==> src/rtl/inst_group_splitter_pkg.sv <==
`default_nettype none
// ============================================================================
// Module  : inst_group_splitter_pkg
// Purpose : Shared widths and helpers for the fetch-group splitter.
//           INST_W   - instruction word width
//           GROUP_W  - slots per fetch group
//           GRP_PC_W - group PC width (PC[31:4])
//           SLOT_W   - slot index width (PC[3:2])
// Revision: 1.0 - initial release
// ============================================================================
package inst_group_splitter_pkg;

  localparam int unsigned INST_W   = 32;
  localparam int unsigned GROUP_W  = 4;
  localparam int unsigned GRP_PC_W = 28;
  localparam int unsigned SLOT_W   = 2;

  // Number of set bits in a slot mask (0..4).
  function automatic logic [2:0] popcount_mask(input logic [GROUP_W-1:0] mask);
    logic [2:0] cnt;
    cnt = '0;
    for (int k = 0; k < int'(GROUP_W); k++) begin
      cnt = cnt + {2'b00, mask[k]};
    end
    return cnt;
  endfunction

endpackage
`default_nettype wire

==> src/rtl/inst_group_splitter_if.sv <==
`default_nettype none
// ============================================================================
// Module  : inst_group_splitter_if
// Purpose : Bundles the group-in handshake (from the instruction buffer) and
//           the lane-out handshake (to decode) of the splitter.
//   flush         - pipeline redirect
//   inst_4W       - 4 instructions, slot k at [32k+31:32k]
//   inst_4W_valid - slot valid mask
//   inst_4W_pc    - group PC[31:4]
//   pre_valid     - upstream has a group
//   out_ready     - group accepted this cycle
//   issue_inst    - lane instructions
//   issue_pc      - lane full PCs
//   issue_valid   - lane valids, contiguous from lane 0
//   out_valid     - any lane valid
//   next_ready    - decode accepts all valid lanes
// Modports: slave = splitter side, master = environment side.
// Revision: 1.0 - initial release
// ============================================================================
interface inst_group_splitter_if #(
  parameter int unsigned ISSUE_W = 2
) ();
  import inst_group_splitter_pkg::*;

  logic                          flush;
  logic [INST_W*GROUP_W-1:0]     inst_4W;
  logic [GROUP_W-1:0]            inst_4W_valid;
  logic [GRP_PC_W-1:0]           inst_4W_pc;
  logic                          pre_valid;
  logic                          out_ready;
  logic [INST_W*ISSUE_W-1:0]     issue_inst;
  logic [INST_W*ISSUE_W-1:0]     issue_pc;
  logic [ISSUE_W-1:0]            issue_valid;
  logic                          out_valid;
  logic                          next_ready;

  modport slave (
    input  flush, inst_4W, inst_4W_valid, inst_4W_pc, pre_valid, next_ready,
    output out_ready, issue_inst, issue_pc, issue_valid, out_valid
  );

  modport master (
    output flush, inst_4W, inst_4W_valid, inst_4W_pc, pre_valid, next_ready,
    input  out_ready, issue_inst, issue_pc, issue_valid, out_valid
  );

endinterface
`default_nettype wire

==> src/rtl/inst_group_splitter_first_n_picker.sv <==
`default_nettype none
// ============================================================================
// Module  : first_n_picker
// Purpose : Combinational selector: for lane j, returns a one-hot select of
//           the j-th lowest set bit of mask (zero if fewer than j+1 bits set),
//           plus the OR of all selects (slots consumed by this beat).
//   mask - remaining slot mask
//   sel  - per-lane one-hot slot selects
//   used - slots picked by any lane
// Revision: 1.0 - initial release
// ============================================================================
module first_n_picker
  import inst_group_splitter_pkg::*;
#(
  parameter int unsigned ISSUE_W = 2
) (
  input  logic [GROUP_W-1:0]              mask,
  output logic [ISSUE_W-1:0][GROUP_W-1:0] sel,
  output logic [GROUP_W-1:0]              used
);

  logic [GROUP_W-1:0] w_rest;

  always_comb begin
    w_rest = mask;
    sel    = '0;
    used   = '0;
    for (int j = 0; j < int'(ISSUE_W); j++) begin
      // x & -x isolates the lowest set bit; strip it and move to the next lane.
      sel[j] = w_rest & (~w_rest + {{(GROUP_W-1){1'b0}}, 1'b1});
      w_rest = w_rest & ~sel[j];
      used   = used | sel[j];
    end
  end

endmodule
`default_nettype wire

==> src/rtl/inst_group_splitter.sv <==
`default_nettype none
// ============================================================================
// Module  : inst_group_splitter
// Purpose : Holds one 4-wide fetch group and issues up to ISSUE_W of its
//           valid slots per cycle, in program order, compacted into lanes
//           starting at lane 0, each with a full 32-bit PC.
//   clk - clock, rising edge
//   rst - synchronous active-high reset
//   bus - splitter side of inst_group_splitter_if (group in / lanes out)
// Revision: 1.0 - initial release
// ============================================================================
module inst_group_splitter
  import inst_group_splitter_pkg::*;
#(
  parameter int unsigned ISSUE_W = 2
) (
  input  logic                  clk,
  input  logic                  rst,
  inst_group_splitter_if.slave  bus
);

  logic [INST_W*GROUP_W-1:0]      r_hold_inst;
  logic [GRP_PC_W-1:0]            r_hold_pc;
  logic [GROUP_W-1:0]             r_rem_mask;

  logic [ISSUE_W-1:0][GROUP_W-1:0] w_sel;
  logic [GROUP_W-1:0]             w_used;
  logic [INST_W*ISSUE_W-1:0]      w_lane_inst;
  logic [INST_W*ISSUE_W-1:0]      w_lane_pc;
  logic [ISSUE_W-1:0]             w_lane_valid;
  logic [2:0]                     w_rem_cnt;
  logic                           w_last_beat;
  logic                           w_out_valid;
  logic                           w_out_ready;
  logic                           w_load;
  logic                           w_issue;

  first_n_picker #(
    .ISSUE_W (ISSUE_W)
  ) u_picker (
    .mask (r_rem_mask),
    .sel  (w_sel),
    .used (w_used)
  );

  // Lane muxes: an empty lane drives zero on all fields.
  always_comb begin
    w_lane_inst  = '0;
    w_lane_pc    = '0;
    w_lane_valid = '0;
    for (int j = 0; j < int'(ISSUE_W); j++) begin
      w_lane_valid[j] = |w_sel[j];
      for (int k = 0; k < int'(GROUP_W); k++) begin
        if (w_sel[j][k]) begin
          w_lane_inst[INST_W*j +: INST_W] = r_hold_inst[INST_W*k +: INST_W];
          w_lane_pc[INST_W*j +: INST_W]   = {r_hold_pc, SLOT_W'(k), 2'b00};
        end
      end
    end
  end

  assign w_rem_cnt   = popcount_mask(r_rem_mask);
  assign w_last_beat = ({29'd0, w_rem_cnt} <= 32'(ISSUE_W));
  assign w_out_valid = |w_lane_valid;

  // next_ready feeds out_ready combinationally so a new group can load on
  // the same edge the final beat of the current one issues.
  assign w_out_ready = !bus.flush &&
                       ((r_rem_mask == '0) || (bus.next_ready && w_last_beat));
  assign w_load      = bus.pre_valid && w_out_ready;
  assign w_issue     = w_out_valid && bus.next_ready;

  always_ff @(posedge clk) begin
    if (rst) begin
      r_hold_inst <= '0;
      r_hold_pc   <= '0;
      r_rem_mask  <= '0;
    end else if (bus.flush) begin
      r_rem_mask  <= '0;
    end else if (w_load) begin
      // A load supersedes the clear of a same-cycle final beat.
      r_hold_inst <= bus.inst_4W;
      r_hold_pc   <= bus.inst_4W_pc;
      r_rem_mask  <= bus.inst_4W_valid;
    end else if (w_issue) begin
      r_rem_mask  <= r_rem_mask & ~w_used;
    end
  end

  assign bus.out_ready   = w_out_ready;
  assign bus.out_valid   = w_out_valid;
  assign bus.issue_valid = w_lane_valid;
  assign bus.issue_inst  = w_lane_inst;
  assign bus.issue_pc    = w_lane_pc;

endmodule
`default_nettype wire

==> src/flat_wrapper.sv <==
// flat-port wrapper written by rule: the top's interface ports become plain ports
module inst_group_splitter_flat import inst_group_splitter_pkg::*;
#(
  parameter int unsigned ISSUE_W = 2
)
  (clk, rst, bus_flush, bus_inst_4W, bus_inst_4W_valid, bus_inst_4W_pc, bus_pre_valid, bus_next_ready, bus_out_ready, bus_issue_inst, bus_issue_pc, bus_issue_valid, bus_out_valid);
  inst_group_splitter_if #(.ISSUE_W(ISSUE_W)) bus_i ();
  input  logic clk;
  input  logic rst;
  input wire logic [$bits(bus_i.flush)-1:0] bus_flush;
  input wire logic [$bits(bus_i.inst_4W)-1:0] bus_inst_4W;
  input wire logic [$bits(bus_i.inst_4W_valid)-1:0] bus_inst_4W_valid;
  input wire logic [$bits(bus_i.inst_4W_pc)-1:0] bus_inst_4W_pc;
  input wire logic [$bits(bus_i.pre_valid)-1:0] bus_pre_valid;
  input wire logic [$bits(bus_i.next_ready)-1:0] bus_next_ready;
  output wire logic [$bits(bus_i.out_ready)-1:0] bus_out_ready;
  output wire logic [$bits(bus_i.issue_inst)-1:0] bus_issue_inst;
  output wire logic [$bits(bus_i.issue_pc)-1:0] bus_issue_pc;
  output wire logic [$bits(bus_i.issue_valid)-1:0] bus_issue_valid;
  output wire logic [$bits(bus_i.out_valid)-1:0] bus_out_valid;
  assign bus_i.flush = bus_flush;
  assign bus_i.inst_4W = bus_inst_4W;
  assign bus_i.inst_4W_valid = bus_inst_4W_valid;
  assign bus_i.inst_4W_pc = bus_inst_4W_pc;
  assign bus_i.pre_valid = bus_pre_valid;
  assign bus_i.next_ready = bus_next_ready;
  assign bus_out_ready = bus_i.out_ready;
  assign bus_issue_inst = bus_i.issue_inst;
  assign bus_issue_pc = bus_i.issue_pc;
  assign bus_issue_valid = bus_i.issue_valid;
  assign bus_out_valid = bus_i.out_valid;
  inst_group_splitter #(.ISSUE_W(ISSUE_W)) u_core (.clk(clk), .rst(rst), .bus(bus_i));
endmodule
==> config.mk <==
export PLATFORM = ihp-sg13g2
export DESIGN_NAME = inst_group_splitter_flat
export DESIGN_NICKNAME = d
export VERILOG_FILES = /design/src/rtl/inst_group_splitter_pkg.sv /design/src/rtl/inst_group_splitter_if.sv /design/src/rtl/inst_group_splitter_first_n_picker.sv /design/src/rtl/inst_group_splitter.sv /design/src/flat_wrapper.sv
export SDC_FILE = /design/constraint.sdc
export NUM_CORES = 1
export LEC_CHECK = 0
export ABC_AREA = 0
export BUFFER_PORTS_ARGS = -buffer_cell sg13g2_buf_2
export CAP_MARGIN = 15
export CORE_ASPECT_RATIO = 1.5
export CORE_UTILIZATION = 45
export DETAILED_ROUTE_END_ITERATION = 8
export PLACE_DENSITY = 0.73
export SLEW_MARGIN = 20
export SYNTH_ARGS = -nofsm -noshare
export SYNTH_HDL_FRONTEND = slang
export SYNTH_SLANG_ARGS = --single-unit
==> constraint.sdc <==
create_clock -name clk -period 1.3 [get_ports clk]
set_input_delay 0 -clock clk [delete_from_list [all_inputs] [get_ports clk]]
set_output_delay 0 -clock clk [all_outputs]
set_load 0.005 [all_outputs]
### After elaboration in Yosys (flattened, before gate mapping)

Cells that the tools add are included.

* bits in registers: 160
* output and inout port bits: 132
* word-level logic and storage cells: 50

* add/subtract/negate cells: 5
* order comparisons: 1
* mux-type cells: 18
* bitwise logic cells: 10
* reduce and logical (&&, ||, !) cells: 13

Operator list (count)
* $mux 32: 16
* $and 4x4->4: 4
* $not 4->4: 4
* $add 4x1->4 const B: 2
* $mux 4: 2
* $reduce_or 4->1: 2
* $reduce_or 8->1: 1
* $add 3x1->3: 2
* $logic_and 1x1->1: 4
* $logic_not 4->1: 1
* $or 4x4->4: 1
* $le 3x2->1 const B: 1
* $add 1x1->2: 1
* $reduce_and 2->1: 1
* $reduce_bool 2->1: 1
* $reduce_or 2->1: 1
* $logic_not 1->1: 1
* $logic_or 1x1->1: 1
* $not 1->1: 1

### Depth between registers and ports, before layout

Gate-level depths: netlist (run 1).

* word-level depth: 13
* depth in mapped cells: 9
* mapped depth without buffers: 5

### By module

From an unflattened synthesis (run 1), not the netlist that was laid out.

* cell total of the unflattened synthesis: 1124
* area, all modules: 18609.1 µm²

By module, submodules not included
* inst_group_splitter: times used 1, cells each 1101, area an instance 18400.4 µm²
* first_n_picker: times used 1, cells each 23, area an instance 208.7 µm²

### Least setup slack after synthesis (run 1)

No wires, ideal clock.

* path type: reg-to-reg
* start point: reg u_core.r_rem_mask[1]
* end point: reg u_core.r_hold_inst[37]
* library setup time: 122 ps
* arrival: 1160 ps
* path slack: 18 ps
* stages on the path, launching flop included: 10
* clock period less this slack: 1282 ps
* cell sequence: dfrbpq_1 buf_8 or2_2 buf_8 a21oi_2 a221oi_1 nor2_2 buf_8 buf_16 mux2_1

* cells in the longest elaborated chain, start to end: 9
* elaborated cells between the ends (all ways): 10

RTL lines
* from (decl): line inst_group_splitter.sv:24 `logic [GROUP_W-1:0] r_rem_mask;`
* from (signal assigned): line inst_group_splitter.sv:84 `r_rem_mask <= bus.inst_4W_valid;`
* from (signal assigned): line inst_group_splitter.sv:86 `r_rem_mask <= r_rem_mask & ~w_used;`
* $add 1x1->2: line inst_group_splitter_pkg.sv:23 `cnt = cnt + {2'b00, mask[k]};`
* $add 3x1->3 (2 in series): line inst_group_splitter_pkg.sv:23
* $le 3x2->1: line inst_group_splitter.sv:63 `assign w_last_beat = ({29'd0, w_rem_cnt} <= 32'(ISSUE_W));`
* $logic_and 1x1->1: line inst_group_splitter.sv:69 `((r_rem_mask == '0) || (bus.next_ready && w_last_beat));`
* $logic_or 1x1->1 (*): line inst_group_splitter.sv:69
* $logic_and 1x1->1 (*): line inst_group_splitter.sv:68 `assign w_out_ready = !bus.flush &&`
* $logic_and 1x1->1 (*): line inst_group_splitter.sv:70 `assign w_load = bus.pre_valid && w_out_ready;`
* $reduce_and 2->1 (no source line) (*)
* to (signal assigned): line inst_group_splitter.sv:82 `r_hold_inst <= bus.inst_4W;`
* to (decl): line inst_group_splitter.sv:22 `logic [INST_W*GROUP_W-1:0] r_hold_inst;`

Mark *: on every way between the ends. The rest lies on a longest branch, timed or not.
A chain may end at the register's enable or synchronous reset.

### Final worst setup path (run 1)

* start point: reg u_core.r_rem_mask[0]
* end point: out bus_issue_inst[47]

* cells in the longest elaborated chain, start to end: 12

RTL lines
* $not 4->4: line inst_group_splitter_first_n_picker.sv:30 `sel[j] = w_rest & (~w_rest + {{(GROUP_W-1){1'b0}}, 1'b1});`
* $add 4x1->4: line inst_group_splitter_first_n_picker.sv:30
* $and 4x4->4: line inst_group_splitter_first_n_picker.sv:30
* $not 4->4: line inst_group_splitter_first_n_picker.sv:31 `w_rest = w_rest & ~sel[j];`
* $and 4x4->4 (*): line inst_group_splitter_first_n_picker.sv:31
* $not 4->4: line inst_group_splitter_first_n_picker.sv:30
* $add 4x1->4: line inst_group_splitter_first_n_picker.sv:30
* $and 4x4->4 (*): line inst_group_splitter_first_n_picker.sv:30
* $mux 32 (3 in series): line inst_group_splitter.sv:54 `if (w_sel[j][k]) begin`
* $mux 32 (*): line inst_group_splitter.sv:54
* to (decl): line flat_wrapper.sv:17 `output wire logic [$bits(bus_i.issue_inst)-1:0] bus_issue_inst;`

Marks and branches as above.

==> results of run 1 <==
## cell usage after synthesis (all sizes together)
master | count | area, um^2
a21o | 1 | 12.7
dfrbpq | 160 | 7840
inv | 38 | 207
nand3 | 4 | 36.3
mux2 | 156 | 2830
a22oi | 64 | 694
nor2 | 38 | 279
nor3 | 3 | 34.5
a221oi | 34 | 494
tielo | 1 | 7.26
or2 | 3 | 29.0
a21oi | 4 | 41.7
xor2 | 1 | 14.5
nor2b | 360 | 3270
nand2 | 70 | 508
o21ai | 6 | 54.4
and2 | 30 | 272
or3 | 1 | 12.7
tiehi | 1 | 7.26
nand2b | 3 | 27.2
buf | 100 | 1380
## per-stage QoR
step                setup WS, ns  power (uW)
floorplan                 0.0181        8260
global placement          0.0404        8620
detailed placement       0.00264        8650
CTS                       -0.117       14400
global route              -0.241       15100
finish                    -0.113       14700
## worst max-delay path, delay by kind of cell (launching register included)
family / cells / cell delay, ns
buf+inv: 4 / 0.37
xor+xnor: 1 / 0.11
flops: 1 / 0.20
compound gates: 1 / 0.14
simple gates: 2 / 0.21
## final cells by class
cell class                 count  area (um^2)  share of cell area [%]
tie                          164         1190                    4.12
inverter                      38          227                   0.784
sequential                   160         7840                    27.1
timing repair buffer         655         9230                    31.9
clock buffer                  49         1500                    5.20
multi-input combinational    778         8920                    30.9
## metal layers
metal / vias up / GRT usage [%]
Metal1: 5079 / -
Metal2: 4559 / 28.6
Metal3: 389 / 16.4
Metal4: 4 / 1.02
Metal5: - / 0
## state kept, by name, indices dropped and copies added, names as in the netlist
name and count:
u_core.r_hold_inst 128, u_core.r_hold_pc 28, u_core.r_rem_mask 4
## kinds of logic (layout without fill, tap and decap cells)
kind of cell    Yosys count  count (layout)  share of synthesized area (%)
other cells               2             164                         0.0804
buf+inv                 138             742                           8.79
simple gates            512             512                           24.7
xor+xnor                  1               1                         0.0804
mux                     156             156                           15.7
compound gates          109             109                           7.19
flops                   160             160                           43.4
## where the power goes
part / total [uW] / internal (uW) / switching, uW
combinational: 2120 / 1430 / 691
sequential: 7230 / 7070 / 156
clock: 5360 / 3650 / 1710
## worst min path at each step
stage / slack [ns] / end / cells after the start
floorplan: 0.11 / u_core.r_rem_mask[0]$_SDFFE_PP0P_ / 2
global placement: 0.17 / u_core.r_rem_mask[3]$_SDFFE_PP0P_ / 3
detailed placement: 0.18 / u_core.r_rem_mask[3]$_SDFFE_PP0P_ / 3
CTS: 0.03 / u_core.r_hold_inst[45]$_SDFFE_PP0P_ / 4
global route: 0.03 / u_core.r_hold_inst[45]$_SDFFE_PP0P_ / 4
finish: 0.04 / u_core.r_hold_inst[45]$_SDFFE_PP0P_ / 4
## repair_timing
action / in CTS / in global routing
setup buffers: 13 / 27
setup endpoints to repair: 144 / 277
gates resized for setup: 100 / 176
hold endpoints to repair: 160 / 0
hold buffers: 168 / 0
pin swaps: 16 / 22
==> impl_metrics.json, run 1 <==
{
  "crit_path_top_delay_cell": "dfrbpq_2",
  "synth_cells": 1078,
  "ir_drop_uv": 5530,
  "gp_congestion": 0.526,
  "whs_ns": 0.0364,
  "portBuffers": 292,
  "synth.avg_cell_area_um2": 16.7,
  "required_ns": 1.30,
  "utilization_pct": 73.2,
  "max_slew.worst_pin.slew_ns": 0.323,
  "yosysWarnings": 1,
  "maxSlewHeadroom_pct": 87.1,
  "dpl.hpwl_um": 33800,
  "drtPass1Iterations": 5,
  "hold_viol": 0,
  "cp_data_arrival_time_ns": 1.41,
  "ios": 297,
  "rows": 64,
  "htreeDepth": 5,
  "tns_ns": -17.74,
  "grt_usage_pct": 11.2,
  "maxSlewViolCount": 0,
  "fin_cells": 1844,
  "die_area_um2": 55600,
  "fin_area_um2": 28900,
  "die_w_um": 199,
  "fill_cells": 1562,
  "finalClockSkew_ns": 0.0121,
  "drive_gt1_share_pct": 29.8,
  "clk_pin_slew_ns": 0.03,
  "clock_latency_ns": 0.38,
  "top_layer": "Metal5",
  "avgRoutedWirePerCell_um": 27.6,
  "drv_fanout": 1,
  "drt_iter0_markers": 603,
  "grt_pass1_vias": 10000,
  "critical_path_class": "reg2out",
  "cts_tree": "done",
  "viasPerCell": 5.44,
  "final_common_cell": "nor2b_1",
  "drv_cap": 0,
  "critPathMaxStageDelay_ns": 0.20,
  "power_density_nw_per_um2": 509,
  "finalCritPeriodShare_pct": 109,
  "startpoint": "u_core.r_rem_mask[0]$_SDFFE_PP0P_",
  "numCtsBuffers": 49,
  "drc": 0,
  "reg2reg_depth": 9,
  "status": "finished with violations",
  "cts.sinks": 160,
  "violations": "fanout limit, setup timing",
  "yosysSeqAreaShare_pct": 43.4,
  "antenna_left": 0,
  "netlist_area_um2": 18000,
  "min-delay-start": "rst",
  "clockRootBuffer": "buf_8",
  "rsz0062_at_grt": "true",
  "grt_antenna_before_repair": 0,
  "finalWirelength_um": 51000,
  "endpoint_kind": "output port",
  "grt_pass1_wl_um": 71100,
  "clockBufferDepth": 3,
  "r2r-start": "u_core.r_rem_mask[2]$_SDFFE_PP0P_",
  "grt_max_degree": 17,
  "hp-class": "in2reg",
  "max_freq_mhz": 708,
  "tap_cells": 0,
  "nNetsFinal": 2011,
  "core_area_um2": 39500,
  "antenna_cells": 0,
  "metal4_length_um": 3220,
  "ys_ff_latch": 160,
  "metal2_length_um": 27600,
  "crit_end": "bus_issue_inst[47]",
  "cp_max_fo": 7,
  "period_needed_ns": 1.41,
  "finalWorstSetupSlack_ns": -0.113,
  "p_leak_uw": 0.999,
  "reg2reg_to": "u_core.r_hold_inst[115]$_SDFFE_PP0P_",
  "path_cells": "buf_8 -> xor2_1 -> and2_2 -> buf_8 -> buf_8 -> a22oi_1 -> nand2_2 -> buf_2",
  "numPlacedInstances": 1589,
  "r2r_slack_ns": -0.09,
  "final_cell_mix": "344 x nor2b_1, 311 x buf_2, 167 x dlygate4sd3_1, 160 x tiehi, 157 x dfrbpq_1",
  "overflow": 0,
  "routed-wl-metal3_um": 20100,
  "fp.dieH_um": 280,
  "cp_common_cell": "buf_8",
  "crit_path_start_kind": "flop",
  "vias": 10000,
  "place_area_um2": 22200,
  "areaGrowthSynthToFinish_pct": 60.2,
  "start_util_pct": 45.7,
  "yosysUniqueCellTypes": 29,
  "finalSetupViolCount": 274
}
(Power assumes the default switching activity.)
==> run 2, diff against run 1 <==
Settings changed: ABC_AREA 0 to default, PLACE_DENSITY 0.73 to 0.76, RECOVER_POWER from default to 25.
==> impl_metrics.json, run 2 (synthesized netlist as in run 1, its figures left out) <==
{
  "status": "finished with violations",
  "violations": "fanout limit, setup timing",
  "clk_pin_slew_ns": 0.03,
  "maxSlewHeadroom_pct": 87.2,
  "hp-class": "in2reg",
  "die_area_um2": 55600,
  "top_register": "u_core.r_hold_inst",
  "drv_cap": 0,
  "grt_pass1_wl_um": 75900,
  "areaGrowthSynthToFinish_pct": 57.5,
  "finalSetupViolCount": 281,
  "hold_viol": 0,
  "final_common_cell": "nor2b_1",
  "grt_usage_pct": 12.0,
  "clock_latency_ns": 0.38,
  "path_buf_inv": 5,
  "antenna_cells": 0,
  "crit_path_start_kind": "flop",
  "finalClockSkew_ns": 0.00547,
  "ir_drop_uv": 23900,
  "cp_max_fo": 8,
  "place_ws_ns": -0.0272,
  "maxSlewViolCount": 0,
  "avgRoutedWirePerCell_um": 28.6,
  "final_cell_mix": "343 x nor2b_1, 312 x buf_2, 168 x dlygate4sd3_1, 160 x tiehi, 157 x dfrbpq_1",
  "metal4_length_um": 3150,
  "path_cells": "buf_1 -> a21o_1 -> buf_1 -> a21oi_2 -> a221oi_1 -> nor2_2 -> buf_8 -> buf_16 -> buf_16 -> mux2_1",
  "finalWorstSetupSlack_ns": -0.165,
  "utilization_pct": 72.0,
  "clockRootBuffer": "buf_8",
  "antenna_left": 0,
  "vias": 10300,
  "period_needed_ns": 1.46,
  "routed-wl-metal3_um": 20300,
  "p_total_uw": 14600,
  "whs_ns": 0.0330,
  "drc": 0,
  "path_delay_family": "buffers and inverters",
  "critical_path_class": "reg2reg",
  "power_density_nw_per_um2": 515,
  "metal2_length_um": 29100,
  "endpoint_kind": "flop",
  "largest_reg_flops": 128,
  "drive_gt1_share_pct": 29.2,
  "gp_congestion": 0.542,
  "critPathMaxStageDelay_ns": 0.21,
  "finalWirelength_um": 52600,
  "start_util_pct": 45.7,
  "drtPass1Iterations": 5,
  "max_freq_mhz": 683,
  "rsz0062_at_grt": "true",
  "core_area_um2": 39500,
  "numCtsBuffers": 49,
  "required_ns": 1.55,
  "p_leak_uw": 1.02,
  "drt_iter0_markers": 641,
  "rows": 64,
  "dpl.hpwl_um": 34300,
  "die_w_um": 199,
  "overflow": 0,
  "cts.sinks": 160,
  "cts_tree": "done",
  "drv_fanout": 1,
  "fill_cells": 1575,
  "crit_path_top_delay_cell": "dfrbpq_2",
  "clockBufferDepth": 3,
  "ios": 297,
  "cp_data_arrival_time_ns": 1.72,
  "portBuffers": 292,
  "htreeDepth": 5,
  "reg_top3": "u_core.r_hold_inst: 128 flops, u_core.r_hold_pc: 28 flops, u_core.r_rem_mask: 4 flops",
  "nNetsFinal": 2009,
  "tap_cells": 0,
  "grt_antenna_before_repair": 0,
  "grt_max_degree": 17,
  "finalCritPeriodShare_pct": 113,
  "grt_pass1_vias": 10300,
  "viasPerCell": 5.60,
  "fp.dieH_um": 280,
  "max_slew.worst_pin.slew_ns": 0.321
}
==> run 2: cell types whose count changed in the layout (fill, tap and decap cells not counted), sizes merged <==
cell / previous run / this run
buf: 536 / 534
dlygate4sd2: 1 / 0
dlygate4sd3: 167 / 168
==> run 2: repair_timing <==
action | 4_1_cts | 5_1_grt
gates resized for setup | 186 | 73
hold buffers | 168 | 0
setup buffers | 27 | 11
hold endpoints to repair | 160 | 0
setup endpoints to repair | 206 | 283
pin swaps | 14 | 16
==> run 2: report_power, final <==
group | internal (uW) | switching (uW) | total, uW
logic | 1360 | 697 | 2060
clock network | 3650 | 1710 | 5360
registers | 7070 | 161 | 7230
==> run 2: final cells by class <==
class | count | area [um^2] | area share, %
clock buffers | 49 | 1500 | 5.29
inverters | 38 | 212 | 0.747
multi-input cells | 778 | 8890 | 31.3
flip-flops and latches | 160 | 7840 | 27.6
tie cells | 164 | 1190 | 4.19
repair buffers | 653 | 8780 | 30.9
==> run 2: final timing paths <==
kind	from	to	slack (ns)	cells after the start
worst max-delay path	u_core.r_rem_mask[1]$_SDFFE_PP0P_	u_core.r_hold_inst[117]$_SDFFE_PP0P_	-0.16	10
worst min-delay path	rst	u_core.r_hold_pc[4]$_SDFFE_PP0P_	0.03	4
worst max register to register	u_core.r_rem_mask[1]$_SDFFE_PP0P_	u_core.r_hold_inst[117]$_SDFFE_PP0P_	-0.16	10
worst min register to register	u_core.r_hold_inst[24]$_SDFFE_PP0P_	u_core.r_hold_inst[24]$_SDFFE_PP0P_	0.39	2
==> run 2: layer usage <==
layer | GRT usage [%] | vias to the layer above | part of all wire, %
Metal1 | - | 5064 | -
Metal5 | 0 | - | 0.068
Metal3 | 16.5 | 443 | 39
Metal4 | 0.937 | 6 | 6.0
Metal2 | 32.4 | 4809 | 55
==> run 2: tightest hold or removal path: stages <==
cell     delay (ns)
buf_2          0.10
buf_8          0.11
nor2b_1        0.04
mux2_1         0.11
==> run 2: metrics by stage <==
stage	instances	instance area [um^2]	setup TNS (ns)
CTS	1832	27900	-12.34
floorplan	1240	19200	0
global placement	1588	22000	-0.0149
detailed placement	1588	22000	-0.370
finish	1842	28400	-27.54
global route	1842	28400	-47.17
==> run 3, diff against run 2 <==
Settings changed: ABC_AREA from default to 1, PLACE_DENSITY 0.76 to 0.78.
==> impl_metrics.json, run 3 <==
{
  "tap_cells": 0,
  "clk_pin_slew_ns": 0.03,
  "cp_max_fo": 8,
  "netlist_area_um2": 14900,
  "max_slew.worst_pin.slew_ns": 0.241,
  "drtPass1Iterations": 5,
  "antenna_left": 0,
  "finalClockSkew_ns": 0.0137,
  "overflow": 0,
  "yosysUniqueCellTypes": 24,
  "violations": "fanout limit, setup timing",
  "drc": 0,
  "fill_cells": 956,
  "clockBufferDepth": 3,
  "numCtsBuffers": 49,
  "critical_path_class": "reg2reg",
  "dpl.hpwl_um": 32100,
  "antenna_cells": 0,
  "die_w_um": 183,
  "endpoint_kind": "flop",
  "die_area_um2": 47300,
  "htreeDepth": 5,
  "max_freq_mhz": 649,
  "clockRootBuffer": "buf_8",
  "core_area_um2": 32400,
  "yosysSeqAreaShare_pct": 52.7,
  "maxSlewHeadroom_pct": 90.4,
  "place_area_um2": 19200,
  "status": "finished with violations",
  "reg_top3": "u_core.r_hold_inst: 128 flops, u_core.r_hold_pc: 28 flops, u_core.r_rem_mask: 4 flops",
  "power_density_nw_per_um2": 534,
  "place_ws_ns": -0.0571,
  "synth_cells": 992,
  "cts_tree": "done",
  "portBuffers": 292,
  "grt_usage_pct": 13.9,
  "clkPwrFrac_pct": 37.7,
  "synth.most_common_cell": "o21ai_1",
  "hold_depth": 4,
  "finalWorstSetupSlack_ns": -0.240,
  "ys.flop_type": "dfrbpq_1",
  "yosys.area.top_type": "dfrbpq_1",
  "nNetsFinal": 1942,
  "fin_area_um2": 26900,
  "cp_data_arrival_time_ns": 1.77,
  "start_util_pct": 45.9,
  "maxSlewViolCount": 0,
  "grt_max_degree": 17,
  "largest_reg_flops": 128,
  "drive_gt1_share_pct": 32.8,
  "required_ns": 1.53,
  "cellInternalPower_uw": 11700,
  "drt_iter0_markers": 1344,
  "areaGrowthSynthToFinish_pct": 80.4,
  "reg2reg_depth": 12,
  "ios": 297,
  "ir_drop_uv": 20500,
  "p_leak_uw": 0.694,
  "ys_ff_latch": 160,
  "p_sw_uw": 2680,
  "switching_share_pct": 18.7,
  "final_cell_mix": "323 x buf_2, 222 x o21ai_1, 164 x dlygate4sd3_1, 160 x inv_1, 160 x tiehi",
  "finalWirelength_um": 57700,
  "fp.dieH_um": 258,
  "viasPerCell": 6.31,
  "synth_common_cells": "222 x o21ai_1, 164 x inv_1, 162 x a21oi_1",
  "finalCritPeriodShare_pct": 118,
  "synth_top_area_share_pct": 52.7,
  "avgRoutedWirePerCell_um": 32.5,
  "yosysWarnings": 1,
  "grt_pass1_vias": 9871,
  "final_common_cell": "buf_2",
  "ys_top_cells_by_area": "dfrbpq_1 53%, o21ai_1 14%, a21oi_1 9.9%",
  "rsz0062_at_grt": "true",
  "clock_latency_ns": 0.37,
  "rows": 58,
  "drv_fanout": 1,
  "crit_path_start_kind": "flop",
  "seq_power_share_pct": 50.1,
  "hold_viol": 0,
  "cts.sinks": 160,
  "grt_pass1_wl_um": 73800,
  "drv_cap": 0,
  "gp_congestion": 0.568,
  "hp-class": "in2reg",
  "vias": 11200,
  "finalSetupViolCount": 281,
  "tns_ns": -35.37,
  "p_comb_share_pct": 12.1,
  "period_needed_ns": 1.54,
  "top_register": "u_core.r_hold_inst",
  "synth.avg_cell_area_um2": 15.0,
  "grt_antenna_before_repair": 0
}
==> run 3: cell types whose count changed in the layout (fill, tap and decap cells not counted), moves of 19 or more <==
cell | previous run | this run
a22oi_1 | 64 | 32
buf_1 | 84 | 62
mux2_1 | 156 | 0
o21ai_1 | 6 | 222
nor2b_1 | 343 | 1
nor2_2 | 6 | 64
a21oi_1 | 2 | 148
and2_1 | 29 | 0
nand2_2 | 52 | 7
inv_1 | 35 | 160
buf_16 | 47 | 66
buf_8 | 71 | 91
==> run 3: cell families after synthesis <==
group,after synthesis,share of synthesized area (%)
compound gates,449,29.0
buf+inv,255,11.8
flops,160,52.7
simple gates,125,6.39
other cells,2,0.0975
xor+xnor,1,0.0975
==> run 3: final timing paths <==
| path | from | endpoint | slack [ns] |
|---|---|---|---|
| worst min register to register | u_core.r_hold_inst[6]$_SDFFE_PP0P_ | u_core.r_hold_inst[6]$_SDFFE_PP0P_ | 0.29 |
| worst max register to register | u_core.r_rem_mask[1]$_SDFFE_PP0P_ | u_core.r_hold_inst[68]$_SDFFE_PP0P_ | -0.24 |
| worst max-delay path | u_core.r_rem_mask[1]$_SDFFE_PP0P_ | u_core.r_hold_inst[68]$_SDFFE_PP0P_ | -0.24 |
| worst min-delay path | bus_inst_4W[115] | u_core.r_hold_inst[115]$_SDFFE_PP0P_ | 0.20 |
==> run 3: worst max-delay path: stages, from the launching register on <==
cell,delay (ns)
dfrbpq_2,0.19
buf_8,0.08
nor2_2,0.08
buf_1,0.10
buf_2,0.08
nand2_2,0.07
a21oi_2,0.11
nand2_2,0.14
buf_8,0.15
buf_16,0.10
buf_16,0.07
o21ai_1,0.14
a21oi_1,0.09
==> run 3: final cells by class <==
type,count,area [um^2],area share [%]
flip-flops and latches,160,7840,29.2
clock buffers,49,1500,5.60
inverters,165,938,3.49
tie cells,164,1190,4.43
repair buffers,662,9770,36.4
multi-input cells,575,5610,20.9
==> run 3: what timing repair did <==
| item | 4_1_cts | 5_1_grt |
|---|---|---|
| endpoints found under the hold margin | 160 | 0 |
| hold buffers | 164 | 0 |
| pin swaps | 17 | 72 |
| cloned | 0 | 0 |
| resized for setup | 178 | 210 |
| setup buffers | 19 | 37 |
| setup endpoints to repair | 165 | 275 |
==> run 3: power by group through the flow <==
stage / clock (uW) / combinational, uW / sequential [uW]
after CTS: 5340 / 1230 / 7170
after detailed placement: 0 / 854 / 7220
after floorplan: 0 / 486 / 7180
after global routing: 5640 / 1840 / 7200
after global placement: 0 / 829 / 7210
final: 5410 / 1740 / 7190
==> run 3: metal layers <==
metal / global-route usage (%) / part of all wire [%] / wire [um]
Metal5: 0 / 0 / 0
Metal4: 3.31 / 14 / 8240
Metal3: 17.4 / 35 / 20300
Metal2: 37.4 / 51 / 29200
==> run 3: through the flow <==
step / power [uW] / std cells / utilization [%] / hold WS (ns)
floorplan: 7670 / 1154 / - / 0.0249
global placement: 8040 / 1509 / 59.3 / 0.175
detailed placement: 8070 / 1509 / 59.3 / 0.178
CTS: 13700 / 1741 / 75.8 / 0.171
global route: 14700 / 1775 / 82.8 / 0.175
finish: 14300 / 1775 / 82.8 / 0.201
